[src/rtl/universal_shift_register_if.sv]
// -----------------------------------------------------------------------------
// universal_shift_register_if
//
// Purpose:
//   Groups the command/handshake bus of universal_shift_register into one
//   bundle. Signal names keep the block's documented port names.
//
// Signals:
//   data_i      [WIDTH] parallel load value
//   mode_i      [3]     operation select, sampled on accept
//   amt_i       [AMT_W] number of single-bit steps, sampled on accept
//   start_i             command request, accepted only while busy_o = 0
//   ser_l_i             serial fill into MSB for logical shift right
//   ser_r_i             serial fill into LSB for shift left
//   Y_o         [WIDTH] register contents
//   busy_o              command in progress
//   done_o              one-cycle pulse on command completion
//   shift_out_o         last bit shifted or rotated out
//   abort_i / aborted_o only when USR_ABORT_EN is defined
//
// Handshake: the controller raises start_i while busy_o = 0. The command is
//   accepted on that rising edge, busy_o rises in the next cycle and stays
//   high until the single done_o cycle has passed. start_i seen while
//   busy_o = 1 is dropped, not queued.
//
// Modports:
//   master - controller side (drives commands, observes status)
//   slave  - shift register side
//
// Configuration macro: USR_ABORT_EN
// -----------------------------------------------------------------------------
interface universal_shift_register_if #(
  parameter int WIDTH = 8,
  parameter int AMT_W = 4
);
  logic [WIDTH-1:0] data_i;
  logic [2:0]       mode_i;
  logic [AMT_W-1:0] amt_i;
  logic             start_i;
  logic             ser_l_i;
  logic             ser_r_i;
  logic [WIDTH-1:0] Y_o;
  logic             busy_o;
  logic             done_o;
  logic             shift_out_o;
`ifdef USR_ABORT_EN
  logic             abort_i;
  logic             aborted_o;
`endif

`ifdef USR_ABORT_EN
  modport master (
    output data_i, mode_i, amt_i, start_i, ser_l_i, ser_r_i, abort_i,
    input  Y_o, busy_o, done_o, shift_out_o, aborted_o
  );

  modport slave (
    input  data_i, mode_i, amt_i, start_i, ser_l_i, ser_r_i, abort_i,
    output Y_o, busy_o, done_o, shift_out_o, aborted_o
  );
`else
  modport master (
    output data_i, mode_i, amt_i, start_i, ser_l_i, ser_r_i,
    input  Y_o, busy_o, done_o, shift_out_o
  );

  modport slave (
    input  data_i, mode_i, amt_i, start_i, ser_l_i, ser_r_i,
    output Y_o, busy_o, done_o, shift_out_o
  );
`endif

endinterface

[src/rtl/universal_shift_register.sv]
// -----------------------------------------------------------------------------
// universal_shift_register
//
// Purpose:
//   Parametrised universal shift register with parallel load. One command is
//   accepted per start pulse: a parallel load, a hold, or a shift/rotate of
//   amt_i single-bit steps executed one step per clock.
//
// Ports:
//   clk      rising-edge clock
//   rst_n    asynchronous active-low reset
//   bus      universal_shift_register_if.slave (command + status bundle)
//   o_state  current FSM state (IDLE=0, RUN=1, DONE=2) for observation
//
// Modes (mode_i):
//   000 hold, 001 load, 010 shift left, 011 logical shift right,
//   100 rotate left, 101 rotate right, 110 arithmetic shift right,
//   111 reserved (behaves as hold)
//
// Timing:
//   The first step of a shift/rotate happens on the accept edge itself, so an
//   N-step command spends N-1 cycles in RUN plus one DONE cycle: busy_o is
//   high for N cycles and done_o marks the cycle in which the result is valid.
//   Load/hold/reserved and N = 0 go straight to DONE (busy_o for one cycle).
//
// Configuration macro: USR_ABORT_EN
//   When defined, abort_i in RUN ends the command early on that edge without
//   stepping; aborted_o accompanies the done_o pulse.
// -----------------------------------------------------------------------------
module universal_shift_register #(
  parameter int WIDTH = 8,
  parameter int AMT_W = 4
) (
  input  logic                        clk,
  input  logic                        rst_n,
  universal_shift_register_if.slave   bus,
  output logic [1:0]                  o_state
);

  typedef enum logic [1:0] {
    S_IDLE = 2'd0,
    S_RUN  = 2'd1,
    S_DONE = 2'd2
  } state_t;

  localparam logic [2:0] M_HOLD = 3'b000;
  localparam logic [2:0] M_LOAD = 3'b001;
  localparam logic [2:0] M_SHL  = 3'b010;
  localparam logic [2:0] M_SHR  = 3'b011;
  localparam logic [2:0] M_ROL  = 3'b100;
  localparam logic [2:0] M_ROR  = 3'b101;
  localparam logic [2:0] M_ASR  = 3'b110;

  localparam logic [AMT_W-1:0] AMT_ZERO = '0;
  localparam logic [AMT_W-1:0] AMT_ONE  = AMT_W'(1);

  // ---------------------------------------------------------------------------
  // Registers
  // ---------------------------------------------------------------------------
  state_t           r_state;
  logic [WIDTH-1:0] r_y;
  logic             r_out;
  logic [2:0]       r_mode;
  logic [AMT_W-1:0] r_rem;
`ifdef USR_ABORT_EN
  logic             r_aborted;
`endif

  // ---------------------------------------------------------------------------
  // Next-state / next-data wires
  // ---------------------------------------------------------------------------
  state_t           w_nxt_state;
  logic [WIDTH-1:0] w_nxt_y;
  logic             w_nxt_out;
  logic [2:0]       w_nxt_mode;
  logic [AMT_W-1:0] w_nxt_rem;
`ifdef USR_ABORT_EN
  logic             w_nxt_aborted;
`endif

  logic [2:0]       w_op_mode;
  logic [WIDTH-1:0] w_step_y;
  logic             w_step_out;
  logic             w_abort;

`ifdef USR_ABORT_EN
  assign w_abort = bus.abort_i;
`else
  assign w_abort = 1'b0;
`endif

  // On the accept edge the latched mode is not yet valid, so the step logic
  // looks at mode_i directly; in RUN it uses the latched copy.
  assign w_op_mode = (r_state == S_IDLE) ? bus.mode_i : r_mode;

  // ---------------------------------------------------------------------------
  // Single-bit step. Serial fills are taken live on every step edge.
  // ---------------------------------------------------------------------------
  always_comb begin
    w_step_y   = r_y;
    w_step_out = r_out;
    case (w_op_mode)
      M_SHL: begin
        w_step_y   = {r_y[WIDTH-2:0], bus.ser_r_i};
        w_step_out = r_y[WIDTH-1];
      end
      M_SHR: begin
        w_step_y   = {bus.ser_l_i, r_y[WIDTH-1:1]};
        w_step_out = r_y[0];
      end
      M_ROL: begin
        w_step_y   = {r_y[WIDTH-2:0], r_y[WIDTH-1]};
        w_step_out = r_y[WIDTH-1];
      end
      M_ROR: begin
        w_step_y   = {r_y[0], r_y[WIDTH-1:1]};
        w_step_out = r_y[0];
      end
      M_ASR: begin
        w_step_y   = {r_y[WIDTH-1], r_y[WIDTH-1:1]};
        w_step_out = r_y[0];
      end
      default: begin
        w_step_y   = r_y;
        w_step_out = r_out;
      end
    endcase
  end

  // ---------------------------------------------------------------------------
  // FSM next-state and datapath update
  // ---------------------------------------------------------------------------
  always_comb begin
    w_nxt_state   = r_state;
    w_nxt_y       = r_y;
    w_nxt_out     = r_out;
    w_nxt_mode    = r_mode;
    w_nxt_rem     = r_rem;
`ifdef USR_ABORT_EN
    w_nxt_aborted = 1'b0;
`endif

    case (r_state)
      S_IDLE: begin
        if (bus.start_i) begin
          w_nxt_mode = bus.mode_i;
          w_nxt_rem  = AMT_ZERO;
          case (bus.mode_i)
            M_LOAD: begin
              w_nxt_y     = bus.data_i;
              w_nxt_state = S_DONE;
            end
            M_SHL, M_SHR, M_ROL, M_ROR, M_ASR: begin
              if (bus.amt_i == AMT_ZERO) begin
                w_nxt_state = S_DONE;
              end else begin
                // First step happens right here on the accept edge.
                w_nxt_y     = w_step_y;
                w_nxt_out   = w_step_out;
                w_nxt_rem   = bus.amt_i - AMT_ONE;
                w_nxt_state = (bus.amt_i == AMT_ONE) ? S_DONE : S_RUN;
              end
            end
            default: begin
              // hold and reserved: nothing to do, just report completion
              w_nxt_state = S_DONE;
            end
          endcase
        end
      end

      S_RUN: begin
        if (w_abort) begin
          w_nxt_state   = S_DONE;
`ifdef USR_ABORT_EN
          w_nxt_aborted = 1'b1;
`endif
        end else begin
          w_nxt_y     = w_step_y;
          w_nxt_out   = w_step_out;
          w_nxt_rem   = r_rem - AMT_ONE;
          // rem is about to reach zero: this was the last step
          if (r_rem == AMT_ONE) begin
            w_nxt_state = S_DONE;
          end
        end
      end

      S_DONE: begin
        w_nxt_state = S_IDLE;
      end

      default: begin
        w_nxt_state = S_IDLE;
      end
    endcase
  end

  // ---------------------------------------------------------------------------
  // State register
  // ---------------------------------------------------------------------------
  always_ff @(posedge clk or negedge rst_n) begin
    if (!rst_n) begin
      r_state   <= S_IDLE;
      r_y       <= '0;
      r_out     <= 1'b0;
      r_mode    <= M_HOLD;
      r_rem     <= AMT_ZERO;
`ifdef USR_ABORT_EN
      r_aborted <= 1'b0;
`endif
    end else begin
      r_state   <= w_nxt_state;
      r_y       <= w_nxt_y;
      r_out     <= w_nxt_out;
      r_mode    <= w_nxt_mode;
      r_rem     <= w_nxt_rem;
`ifdef USR_ABORT_EN
      r_aborted <= w_nxt_aborted;
`endif
    end
  end

  // ---------------------------------------------------------------------------
  // Outputs: all decoded from registers, so reset clears them immediately.
  // ---------------------------------------------------------------------------
  assign bus.Y_o         = r_y;
  assign bus.busy_o      = (r_state != S_IDLE);
  assign bus.done_o      = (r_state == S_DONE);
  assign bus.shift_out_o = r_out;
`ifdef USR_ABORT_EN
  assign bus.aborted_o   = r_aborted;
`endif
  assign o_state         = r_state;

endmodule

[src/flat_wrapper.sv]
// flat-port wrapper written by rule: the top's interface ports become plain ports
module universal_shift_register_flat 
#(
  parameter int WIDTH = 8,
  parameter int AMT_W = 4
)
  (clk, rst_n, o_state, bus_data_i, bus_mode_i, bus_amt_i, bus_start_i, bus_ser_l_i, bus_ser_r_i, bus_Y_o, bus_busy_o, bus_done_o, bus_shift_out_o);
  universal_shift_register_if #(.WIDTH(WIDTH), .AMT_W(AMT_W)) bus_i ();
  input  logic clk;
  input  logic rst_n;
  output logic [1:0] o_state;
  input wire logic [$bits(bus_i.data_i)-1:0] bus_data_i;
  input wire logic [$bits(bus_i.mode_i)-1:0] bus_mode_i;
  input wire logic [$bits(bus_i.amt_i)-1:0] bus_amt_i;
  input wire logic [$bits(bus_i.start_i)-1:0] bus_start_i;
  input wire logic [$bits(bus_i.ser_l_i)-1:0] bus_ser_l_i;
  input wire logic [$bits(bus_i.ser_r_i)-1:0] bus_ser_r_i;
  output wire logic [$bits(bus_i.Y_o)-1:0] bus_Y_o;
  output wire logic [$bits(bus_i.busy_o)-1:0] bus_busy_o;
  output wire logic [$bits(bus_i.done_o)-1:0] bus_done_o;
  output wire logic [$bits(bus_i.shift_out_o)-1:0] bus_shift_out_o;
  assign bus_i.data_i = bus_data_i;
  assign bus_i.mode_i = bus_mode_i;
  assign bus_i.amt_i = bus_amt_i;
  assign bus_i.start_i = bus_start_i;
  assign bus_i.ser_l_i = bus_ser_l_i;
  assign bus_i.ser_r_i = bus_ser_r_i;
  assign bus_Y_o = bus_i.Y_o;
  assign bus_busy_o = bus_i.busy_o;
  assign bus_done_o = bus_i.done_o;
  assign bus_shift_out_o = bus_i.shift_out_o;
  universal_shift_register #(.WIDTH(WIDTH), .AMT_W(AMT_W)) u_core (.clk(clk), .rst_n(rst_n), .bus(bus_i), .o_state(o_state));
endmodule
[config.mk]
export PLATFORM = asap7
export DESIGN_NAME = universal_shift_register_flat
export DESIGN_NICKNAME = d
export VERILOG_FILES = /design/src/rtl/universal_shift_register_if.sv /design/src/rtl/universal_shift_register.sv /design/src/flat_wrapper.sv
export SDC_FILE = /design/constraint.sdc
export NUM_CORES = 1
export LEC_CHECK = 0
export BUFFER_PORTS_ARGS = -buffer_cell BUFx2_ASAP7_75t_R
export CORE_MARGIN = 2
export CORE_UTILIZATION = 30
export CORNER = TC
export CTS_BUF_LIST = BUFx4_ASAP7_75t_R BUFx8_ASAP7_75t_R
export DETAILED_ROUTE_END_ITERATION = 8
export HOLD_SLACK_MARGIN = 15.0
export PLACE_DENSITY_LB_ADDON = 0.05
export SYNTH_ARGS = -nofsm -noshare
export SYNTH_HDL_FRONTEND = slang
export SYNTH_SLANG_ARGS = --single-unit
[constraint.sdc]
# times in ps, capacitances in fF
create_clock -name clk -period 325 [get_ports clk]
set_input_delay 65 -clock clk [delete_from_list [all_inputs] [get_ports clk]]
set_output_delay 65 -clock clk [all_outputs]
set_load 2 [all_outputs]
# == After elaboration in Yosys (flattened, before gate mapping) ==
# Index checks and enable logic that the tools add are counted.
# classes
add_sub_neg,2
mul,0
n_div,0
order_cmp,0
n_eq_ne,21
shifts,0
mux,21
bitwise_logic,0
reduce_logical,12
# ops
cell,n
$pmux 8 s5,1
$pmux 8 s2,2
$eq 3x3->1 const B,6
$mux 8,2
$eq 3x2->1 const B,4
$mux 4,3
$mux 2,5
$eq 4x1->1 const B,2
$pmux 4 s2,1
$reduce_and 4->1,2
$sub 4x1->4 const B,2
$ne 2x2->1 const B,3
$ne 3x3->1 const B,2
$reduce_and 2->1,3
$reduce_or 5->1,1
$logic_not 4->1,1
$pmux 1 s2,2
$pmux 2 s2,1
$reduce_bool 2->1,2
$eq 3x1->1 const B,1
$mux 1,3
$mux 3,1
$reduce_or 3->1,1
$eq 2x1->1 const B,1
other kinds (4),4
# word_totals
regBits,18
latch_bits,0
ram_bits,0
romBits,0
in_bits,20
output_inout_bits,13
mem_count,0

# == Longest topological paths before layout ==
# Gate-level depths: netlist of the first run.
# depth
ltp_word,9
mapped_depth,9

# == Least setup slack after synthesis of the first run ==
# No wires, ideal clock.
# synth_timing
path_kind,reg-to-reg
start,"register u_core.r_state[0], in the netlist u_core.o_state[0]"
end,"register u_core.r_y[6], in the netlist u_core.bus.Y_o[6]"
setup_time_ps,22.2
t_arrival_ps,266.3
required_time_ps,302.8
slack_ps,36.5
path_stages_with_launch,9
path_buffers,2
period_less_slack_ps,288.5
cell_sequence,DFFASRHQNx1 > AND2x4 > BUFx3 > NAND2x1 > AND3x1 > AO21x1 > BUFx3 > AO21x1 > AO32x1
# synth_between
elab_chain_len,8
elab_cells_between_ends,18
classes_between,eq/ne: 9; mux: 6; reduce/logical: 3
# synth_rtl
item,line,rtl
"start, declared",universal_shift_register.sv:60,state_t r_state;
"start signal, assigned",universal_shift_register.sv:213,r_state <= w_nxt_state;
$logic_not 2->1,"universal_shift_register.sv:94, universal_shift_register.sv:143",
$mux 3,universal_shift_register.sv:94,assign w_op_mode = (r_state == S_IDLE) ? bus.mode_i : r_mode;
$eq 3x3->1 or $eq 3x2->1 (tied branches),universal_shift_register.sv:102,case (w_op_mode)
$pmux 8 s5,universal_shift_register.sv:102,
$mux 8,universal_shift_register.sv:154,if (bus.amt_i == AMT_ZERO) begin
$pmux 8 s2,universal_shift_register.sv:148,case (bus.mode_i)
$mux 8,universal_shift_register.sv:145,if (bus.start_i) begin
$pmux 8 s2,universal_shift_register.sv:143,case (r_state)
"end signal, assigned",universal_shift_register.sv:214,r_y <= w_nxt_y;
"end, declared",universal_shift_register.sv:61,logic [WIDTH-1:0] r_y;
# Several ways; a longest one is shown, not always the timed one. The select of a mux whose other input is x is not followed.
# A chain may end at the register's enable or synchronous reset.

# == Final worst setup path of the first run ==
# Same ends and word-level chain as after synthesis.

==> results of run 1 <==
## layer usage
| metal | share of wire | up-vias |
|---|---|---|
| M1 | - | 688 |
| M2 | 0.40 | 1049 |
| M3 | 0.48 | 90 |
| M4 | 0.084 | 15 |
| M5 | 0.030 | 0 |
| M6 | 0 | 0 |
| M7 | 0 | - |
## final timing paths
path                                         from                end  slack (ps)  cells after the start
worst max-delay path            u_core.o_state[0]  u_core.bus.Y_o[6]          41                      7
worst min-delay path                        rst_n  u_core.bus.Y_o[0]          20                      1
worst max register to register  u_core.o_state[0]  u_core.bus.Y_o[6]          41                      7
worst min register to register  u_core.bus.Y_o[7]  u_core.bus.Y_o[7]          68                      1
max in group asynchronous                   rst_n   u_core.r_mode[1]         283                      1
min in group clk                    bus_data_i[7]  u_core.bus.Y_o[7]          38                      3
## logic make-up after synthesis
group                     count (synthesis)  synth area share
AOI/OAI and AO/OA                        66             0.351
and+or+nand+nor                          49             0.215
other                                     1           0.00209
xor gates and xnor gates                  3            0.0230
buffers and inverters                    30            0.0823
DFF                                      18             0.326
## power groups by stage
stage          Sequential (W)   Clock, W  Combinational [W]
3_5_place_dp         0.000139          0           0.000370
4_1_cts              0.000137  0.0000388           0.000371
3_3_place_gp         0.000139          0           0.000367
6_report             0.000137  0.0000374           0.000369
2_1_floorplan        0.000138          0           0.000312
5_1_grt              0.000139  0.0000414           0.000389
## sequential cells by signal, indices dropped and copies added (netlist names)
name and cells:
u_core.bus.shift_out_o 1, u_core.o_state 2, u_core.r_rem 4, u_core.r_mode 3, u_core.bus.Y_o 8
## final cells by class
type | count | area share
flip-flops and latches | 18 | 0.265
repair buffers | 35 | 0.101
inverters | 25 | 0.0458
tie cells | 18 | 0.0306
well taps | 60 | 0.0679
multi-input cells | 118 | 0.478
clock buffers | 3 | 0.0119
## cell usage after synthesis (2+ instances only)
library cell,n,share of area
AND3x1,10,0.042
NOR2x1,5,0.021
OR2x2,9,0.038
XOR2x2,2,0.015
INVx1,23,0.048
DFFASRHQNx1,18,0.33
OAI22x1,2,0.014
AO21x1,22,0.092
OA21x2,13,0.063
AND4x1,3,0.015
AO32x1,10,0.056
OAI21x1,5,0.028
OR4x1,3,0.015
BUFx6f,2,0.014
NAND2x1,11,0.046
BUFx3,2,0.0084
AO221x1,8,0.056
AND2x2,4,0.017
AOI21x1,2,0.011
OR3x1,2,0.0084
## critical path: stages (launching register included)
cell and delay, ps:
DFFASRHQNx1 66, AND2x4 37, INVx6 15, OA21x2 25, AND3x1 24, AO21x1 43, AO21x1 29, AO32x1 25
## metrics by stage
step                total power (W)  setup slack, ps   util
floorplan                  0.000450             36.5      -
global placement           0.000506             38.3  0.380
detailed placement         0.000509             34.0  0.380
CTS                        0.000546             44.3  0.385
global route               0.000570             30.4  0.385
finish                     0.000543             41.1  0.385
==> summary.txt, run 1 <==
status: completed
DR WL M3: 256 µm
GRT M4 Usage: 0.0189
Seq cells post-synth: 18
Hold Crit Class: input port to async pin
Post-synth ARST share: 1.00
chip height: 12.3 µm
global routing's busiest layer: M2
Cell variety after synth: 31
Worst EP arrival: 320 ps
CTS Root Cell: BUFx4
Die X: 12.3 µm
Final period util: 0.874
post-CTS resize count: 0
number of global-route vias before repair: 1644
post-route cell area: 25.8 µm²
Slew HR: 0.660
Post-Synthesis Cell Area: 20.9 µm²
routability cong.: 0.563
WL M4: 45 µm
GRT M3 Usage: 0.0838
clock slew at reported path FFs: 21 ps
I/O pin total: 33
share of cells above drive strength 1: 0.332
Starting Density: 0.312
setup_tns: 0 ps
commonest non-fill, non-tap cells in the layout: BUFx2 (32), INVx1 (23), AO21x1 (22)
Clk Latency, worst-skew pair: 51 ps
post-synthesis cell count: 167
die area: 152 µm²
Primary FF master, synth: DFFASRHQNx1
area grow syn2layout: 23.2%
type of the worst setup path: flop to flop
fin crit period: 284 ps
setup bufs post-CTS: 0
final setup violating endpoints: 0
Pwr Density: 21100 nW/µm²
clock sinks: 18
RSZ-0062 raised after global routing: no
core area: 66.9 µm²
hold slack final: 19.7 ps
Total Routing Usage GR: 0.0425
port bufs: 32
Syn Area/Cell: 0.125 µm²
total wire length: 535 µm
Congestion Overflow GR: 0
Antenna Cells: 0
area of the multi-input gates: 12.3 µm²
Pint: 0.000304 W
TritonRoute pass-1 iters: 4
CTS tree: built
clock share of power: 0.069
Num CTS Buffers: 3
VDD IR-drop max: 3.50 mV
dpl cells: 274
nets: 239
power share of the combinational group: 0.680
Least-Margin Pin Slew: 109 ps
largest net degree at the start of global routing: 19
GR Util M2: 0.0928
vias after detailed routing: 1842
Remaining DRCs: 0
fin. max-slew vios: 0
critical path fanouts, max: 14
CP required: 361 ps
switching power: 0.000239 W
global-route wire length before repair: 840 µm
most common cell after layout, fill and taps aside: BUFx2
Switching Share: 0.440
max-capacitance violation count: 0
hold_buf cts: 0
M2 Wirelength: 216 µm
sequential share of power: 0.252
Max Fclk: 3.52 GHz
wire length per cell: 1.93 µm
Worst Clk Skew: 2.47 ps
Site Rows: 30
antenna viol nets, final: 0
Hold Vio Cnt, Final: 0
detailed placement HPWL: 416 µm
YS warnings: 1
Clock Path Buffers: 2
H-tree level count: 1
DP Area: 25.5 µm²
Via density: 6.65
Seq. cell area: 6.82 µm²
crit start category: flop
critical path endpoint category: flop
P_leak: 16.3 nW
fin cells: 277
sequential share of the synthesized area: 0.326
Iter 0 DRT Violations: 49
fillers: 360
(Power assumes the default switching activity.)
==> run 2: changes to the inputs <==
--- a/config.mk
+++ b/config.mk
@@ -6,6 +6,8 @@
 export NUM_CORES = 1
 export LEC_CHECK = 0
 export BUFFER_PORTS_ARGS = -buffer_cell BUFx2_ASAP7_75t_R
+export CELL_PAD_IN_SITES_DETAIL_PLACEMENT = 0
+export CELL_PAD_IN_SITES_GLOBAL_PLACEMENT = 2
 export CORE_MARGIN = 2
 export CORE_UTILIZATION = 30
 export CORNER = TC
==> run 2 against run 1 <==
Against the previous run: final cell count grew 0.36%; worst setup slack improved by 2.3 ps; die area stayed put; highest routed layer unchanged; sequential share of layout area is 0.18 points lower; largest cell class unchanged; non-clock buffer count stayed put; cell area rose by 0.68%; fmax rose by 0.83%; worst hold slack improved by 0.053 ps; via count down 4.4%; critical endpoint unchanged; flip-flop and latch count unchanged.
==> summary.txt, run 2 (synthesis results as in run 1) <==
Num CTS Buffers: 3 (unchanged)
Die X: 12.3 µm (unchanged)
setup_tns: 0 ps (unchanged)
hold_buf cts: 0 (unchanged)
chip height: 12.3 µm (unchanged)
Site Rows: 30 (unchanged)
I/O pin total: 33 (unchanged)
routability cong.: 0.527 (-6.3%)
die area: 152 µm² (unchanged)
antenna viol nets, final: 0 (unchanged)
vias after detailed routing: 1761 (-4.4%)
CTS tree: built
Worst Clk Skew: 2.14 ps (-0.337 ps)
core area: 66.9 µm² (unchanged)
Clk Latency, worst-skew pair: 52 ps (about the same)
critical path endpoint category: flop
fin cells: 278 (+0.36%)
fillers: 348 (-3.3%)
Hold Crit Class: input port to async pin
Congestion Overflow GR: 0 (unchanged)
type of the worst setup path: flop to flop
Total Power: 0.000552 W (+1.7%)
Antenna Cells: 0 (unchanged)
global-route wire length before repair: 849 µm (+1.1%)
area grow syn2layout: 24.1%
critical path fanouts, max: 14 (unchanged)
post-layout util: 0.388 (+0.00261)
Total Routing Usage GR: 0.0430 (+0.000562)
nets: 239 (unchanged)
detailed placement HPWL: 424 µm (+2.1%)
number of global-route vias before repair: 1700 (+3.4%)
setup bufs post-CTS: 0 (unchanged)
most common cell after layout, fill and taps aside: BUFx2
total wire length: 528 µm (-1.3%)
Final period util: 0.866 (-0.00718)
status: completed
fin crit period: 282 ps (-2.33 ps)
fin. max-slew vios: 0 (unchanged)
VDD IR-drop max: 3.84 mV (+9.5%)
Slew HR: 0.653 (-0.00672)
port bufs: 32 (unchanged)
final setup violating endpoints: 0 (unchanged)
H-tree level count: 1 (unchanged)
clock sinks: 18 (unchanged)
P_leak: 16.5 nW (+1.5%)
Hold Vio Cnt, Final: 0 (unchanged)
largest net degree at the start of global routing: 19 (unchanged)
Max Fclk: 3.55 GHz (+0.83%)
DP Area: 25.5 µm² (unchanged)
Seq. cell area: 6.82 µm² (unchanged)
commonest non-fill, non-tap cells in the layout: BUFx2 (32), INVx1 (23), AO21x1 (22)
wire length per cell: 1.90 µm (-1.7%)
Worst EP arrival: 317 ps (-3 ps)
max reg flops: 8 (unchanged)
RSZ-0062 raised after global routing: no
area of the multi-input gates: 12.3 µm² (unchanged)
clock slew at reported path FFs: 22 ps (about the same)
dpl cells: 274 (unchanged)
Starting Density: 0.312 (unchanged)
Via density: 6.33 (-4.7%)
Remaining DRCs: 0 (unchanged)
Pwr Density: 21300 nW/µm² (+1.0%)
Iter 0 DRT Violations: 62 (+27%)
max-capacitance violation count: 0 (unchanged)
CP required: 360 ps (about the same)
crit start category: flop
Clock Path Buffers: 2 (unchanged)
post-route cell area: 25.9 µm² (+0.68%)
CTS Root Cell: BUFx4
Least-Margin Pin Slew: 111 ps (+2.15 ps)
TritonRoute pass-1 iters: 4 (unchanged)
share of cells above drive strength 1: 0.335 (+0.00307)
post-CTS resize count: 0 (unchanged)
run 2: where the power goes:
group	switching [W]	leakage, nW	internal [W]	total (W)
combinational	0.000191	12.8	0.000175	0.000367
sequential	0.0000247	3.09	0.000112	0.000137
clock	0.0000220	0.597	0.0000270	0.0000490
total	0.000238	16.5	0.000314	0.000552
run 2: final timing paths:
path                                    from  slack (ps)                     end  cells past startpoint
hold reg to reg            u_core.bus.Y_o[7]          68       u_core.bus.Y_o[7]                      1
setup / recovery           u_core.o_state[0]          43       u_core.bus.Y_o[6]                      7
setup reg to reg           u_core.o_state[0]          43       u_core.bus.Y_o[6]                      7
hold / removal                         rst_n          20  u_core.bus.shift_out_o                      1
min in group clk               bus_data_i[7]          35       u_core.bus.Y_o[7]                      3
max in group asynchronous              rst_n         284         u_core.r_rem[2]                      1
run 2: layout make-up:
class | count | share of cell area
Multi-Input combinational cell | 118 | 0.475
Inverter | 25 | 0.0455
Tap cell | 60 | 0.0675
Timing Repair Buffer | 35 | 0.100
Tie cell | 18 | 0.0304
Sequential cell | 18 | 0.263
Clock buffer | 4 | 0.0185
run 2: through the flow:
step | worst slack (ps) | hold slack, ps
2_1_floorplan | 36.5 | 43.8
3_3_place_gp | 37.0 | 66.8
3_5_place_dp | 34.5 | 68.1
4_1_cts | 44.3 | 20.2
5_1_grt | 36.0 | 21.0
6_report | 43.4 | 19.7
run 2: layer usage:
layer / wire length [µm] / global-route usage
M7: 0 / 0
M4: 50 / 0.0174
M3: 243 / 0.0826
M5: 14 / 0.0113
M6: 0 / 0
M2: 220 / 0.0981
run 2: worst max-delay path, cell delays in order, from the launching register on:
cell         delay [ps]
DFFASRHQNx1          66
AND2x4               38
INVx6                15
OA21x2               26
AND3x1               24
AO21x1               41
AO21x1               28
AO32x1               24
==> run 3: changes to the inputs <==
--- a/config.mk
+++ b/config.mk
@@ -14,7 +14,7 @@
 export CTS_BUF_LIST = BUFx4_ASAP7_75t_R BUFx8_ASAP7_75t_R
 export DETAILED_ROUTE_END_ITERATION = 8
 export HOLD_SLACK_MARGIN = 15.0
-export PLACE_DENSITY_LB_ADDON = 0.05
+export PLACE_DENSITY = 0.71
 export SYNTH_ARGS = -nofsm -noshare
 export SYNTH_HDL_FRONTEND = slang
 export SYNTH_SLANG_ARGS = --single-unit
==> run 3 against run 2 <==
Against the previous run: via count rose by 1.6%; cell area fell by 0.34%; total power fell by 0.27%; utilization fell by 0.13 points; highest routed layer unchanged.
==> summary.txt, run 3 (synthesis results as in run 1) <==
Slew HR: 0.653 (about the same)
total wire length: 527 µm (-0.19%)
nets: 238 (-0.42%)
Pwr Density: 21300 nW/µm² (about the same)
Pint: 0.000312 W (-0.65%)
Worst Clk Skew: 2.63 ps (+0.494 ps)
DP Area: 25.4 µm² (-0.34%)
P_leak: 16.4 nW (-0.81%)
Remaining DRCs: 0 (unchanged)
Hold Vio Cnt, Final: 0 (unchanged)
Total Power: 0.000551 W (-0.27%)
fin crit period: 296 ps (+14.7 ps)
Congestion Overflow GR: 0 (unchanged)
max-capacitance violation count: 0 (unchanged)
antenna viol nets, final: 0 (unchanged)
Antenna Cells: 0 (unchanged)
core area: 66.9 µm² (unchanged)
DR WL M3: 243 µm (unchanged)
Clk Latency, worst-skew pair: 52 ps (about the same)
CP required: 360 ps (about the same)
commonest non-fill, non-tap cells in the layout: BUFx2 (32), INVx1 (23), AO21x1 (22)
Final period util: 0.912 (+0.0453)
most common cell after layout, fill and taps aside: BUFx2
fin. max-slew vios: 0 (unchanged)
largest net degree at the start of global routing: 19 (unchanged)
post-route cell area: 25.9 µm² (-0.34%)
detailed placement HPWL: 420 µm (-1.0%)
internal reg-to-reg setup slack: 29 ps (-15 ps)
Seq. cell area: 6.82 µm² (unchanged)
Hold Crit Class: input port to async pin
Worst EP arrival: 331 ps (+14 ps)
I/O pin total: 33 (unchanged)
max reg flops: 8 (unchanged)
Site Rows: 30 (unchanged)
chip height: 12.3 µm (unchanged)
DP Worst Slack: 29.0 ps (-5.43 ps)
CTS tree: built
Max Fclk: 3.38 GHz (-5.0%)
hold_buf cts: 0 (unchanged)
routability cong.: 0.560 (+6.2%)
top routing layer used: M5
Setup crit end: u_core.bus.Y_o[4]
port bufs: 32 (unchanged)
clock sinks: 18 (unchanged)
wire length per cell: 1.90 µm (+0.17%)
CTS Root Cell: BUFx4
vias after detailed routing: 1790 (+1.6%)
M2 Wirelength: 213 µm (-3.2%)
RSZ-0062 raised after global routing: no
type of the worst setup path: flop to flop
Crit Reg-Reg Endpoint: u_core.bus.Y_o[4]
clock slew at reported path FFs: 23 ps (about the same)
switching power: 0.000239 W (+0.23%)
critical path fanouts, max: 14 (unchanged)
Die X: 12.3 µm (unchanged)
clock share of power: 0.089 (about the same)
fin worst setup slack: 28.7 ps (-14.7 ps)
area of the multi-input gates: 12.3 µm² (unchanged)
VDD IR-drop max: 3.91 mV (+2.0%)
Setup crit start: u_core.o_state[0]
final setup violating endpoints: 0 (unchanged)
Starting Density: 0.312 (unchanged)
Switching Share: 0.433 (+0.00218)
setup bufs post-CTS: 0 (unchanged)
TritonRoute pass-1 iters: 4 (unchanged)
die area: 152 µm² (unchanged)
Total Routing Usage GR: 0.0417 (-0.00129)
crit start category: flop
area grow syn2layout: 23.6%
share of cells above drive strength 1: 0.332 (-0.00307)
setup_tns: 0 ps (unchanged)
Worst R2R Start: u_core.o_state[0]
critical path endpoint category: flop
Least-Margin Pin Slew: 111 ps (+0.186 ps)
Via density: 6.46 (+2.0%)
post-CTS resize count: 0 (unchanged)
WL M4: 48 µm (-4.0%)
R2R depth: 7 (unchanged)
sequential share of power: 0.250 (+0.003)
H-tree level count: 1 (unchanged)
fillers: 376 (+8.0%)
Iter 0 DRT Violations: 32 (-48%)
number of global-route vias before repair: 1604 (-5.6%)
Clock Path Buffers: 2 (unchanged)
global-route wire length before repair: 822 µm (-3.2%)
Num CTS Buffers: 3 (unchanged)
status: completed
power share of the combinational group: 0.660 (-0.004)
run 3: critical path: stages (launching register included):
cell and delay [ps]:
DFFASRHQNx1 77, AND2x4 43, INVx6 14, OA21x2 25, AND3x1 24, AO21x1 41
AO21x1 26, AO32x1 25
run 3: area by class of cell:
cell class                      count  share of cell area
Sequential cell                    18               0.264
Timing Repair Buffer               34              0.0970
Tap cell                           60              0.0677
Multi-Input combinational cell    118               0.477
Inverter                           25              0.0457
Tie cell                           18              0.0305
Clock buffer                        4              0.0186
run 3: through the flow:
step,hold WS (ps),util,std cells
5_1_grt,18.3,0.386,277
4_1_cts,19.6,0.386,277
2_1_floorplan,43.8,-,184
6_report,17.5,0.386,277
3_3_place_gp,68.9,0.379,273
3_5_place_dp,68.5,0.379,273
run 3: power by group through the flow:
stage | registers [W] | clock network, W | logic, W
after detailed placement | 0.000140 | 0 | 0.000365
final | 0.000138 | 0.0000492 | 0.000364
after global routing | 0.000140 | 0.0000530 | 0.000383
after floorplan | 0.000138 | 0 | 0.000312
after global placement | 0.000140 | 0 | 0.000363
after CTS | 0.000138 | 0.0000501 | 0.000366
run 3: worst min path at each step:
stage	start	end	slack [ps]	cells past startpoint
floorplan	rst_n	u_core.bus.Y_o[0]	44	0
global placement	u_core.bus.Y_o[7]	u_core.bus.Y_o[7]	69	1
detailed placement	u_core.bus.Y_o[7]	u_core.bus.Y_o[7]	69	1
CTS	rst_n	u_core.bus.shift_out_o	20	1
global route	rst_n	u_core.bus.shift_out_o	18	1
finish	rst_n	u_core.bus.shift_out_o	18	1
run 3: per-layer routing:
layer	GRT usage	up-vias
M6	0	0
M7	0	-
M3	0.0808	107
M5	0.0135	0
M1	-	687
M2	0.0926	977
M4	0.0163	19
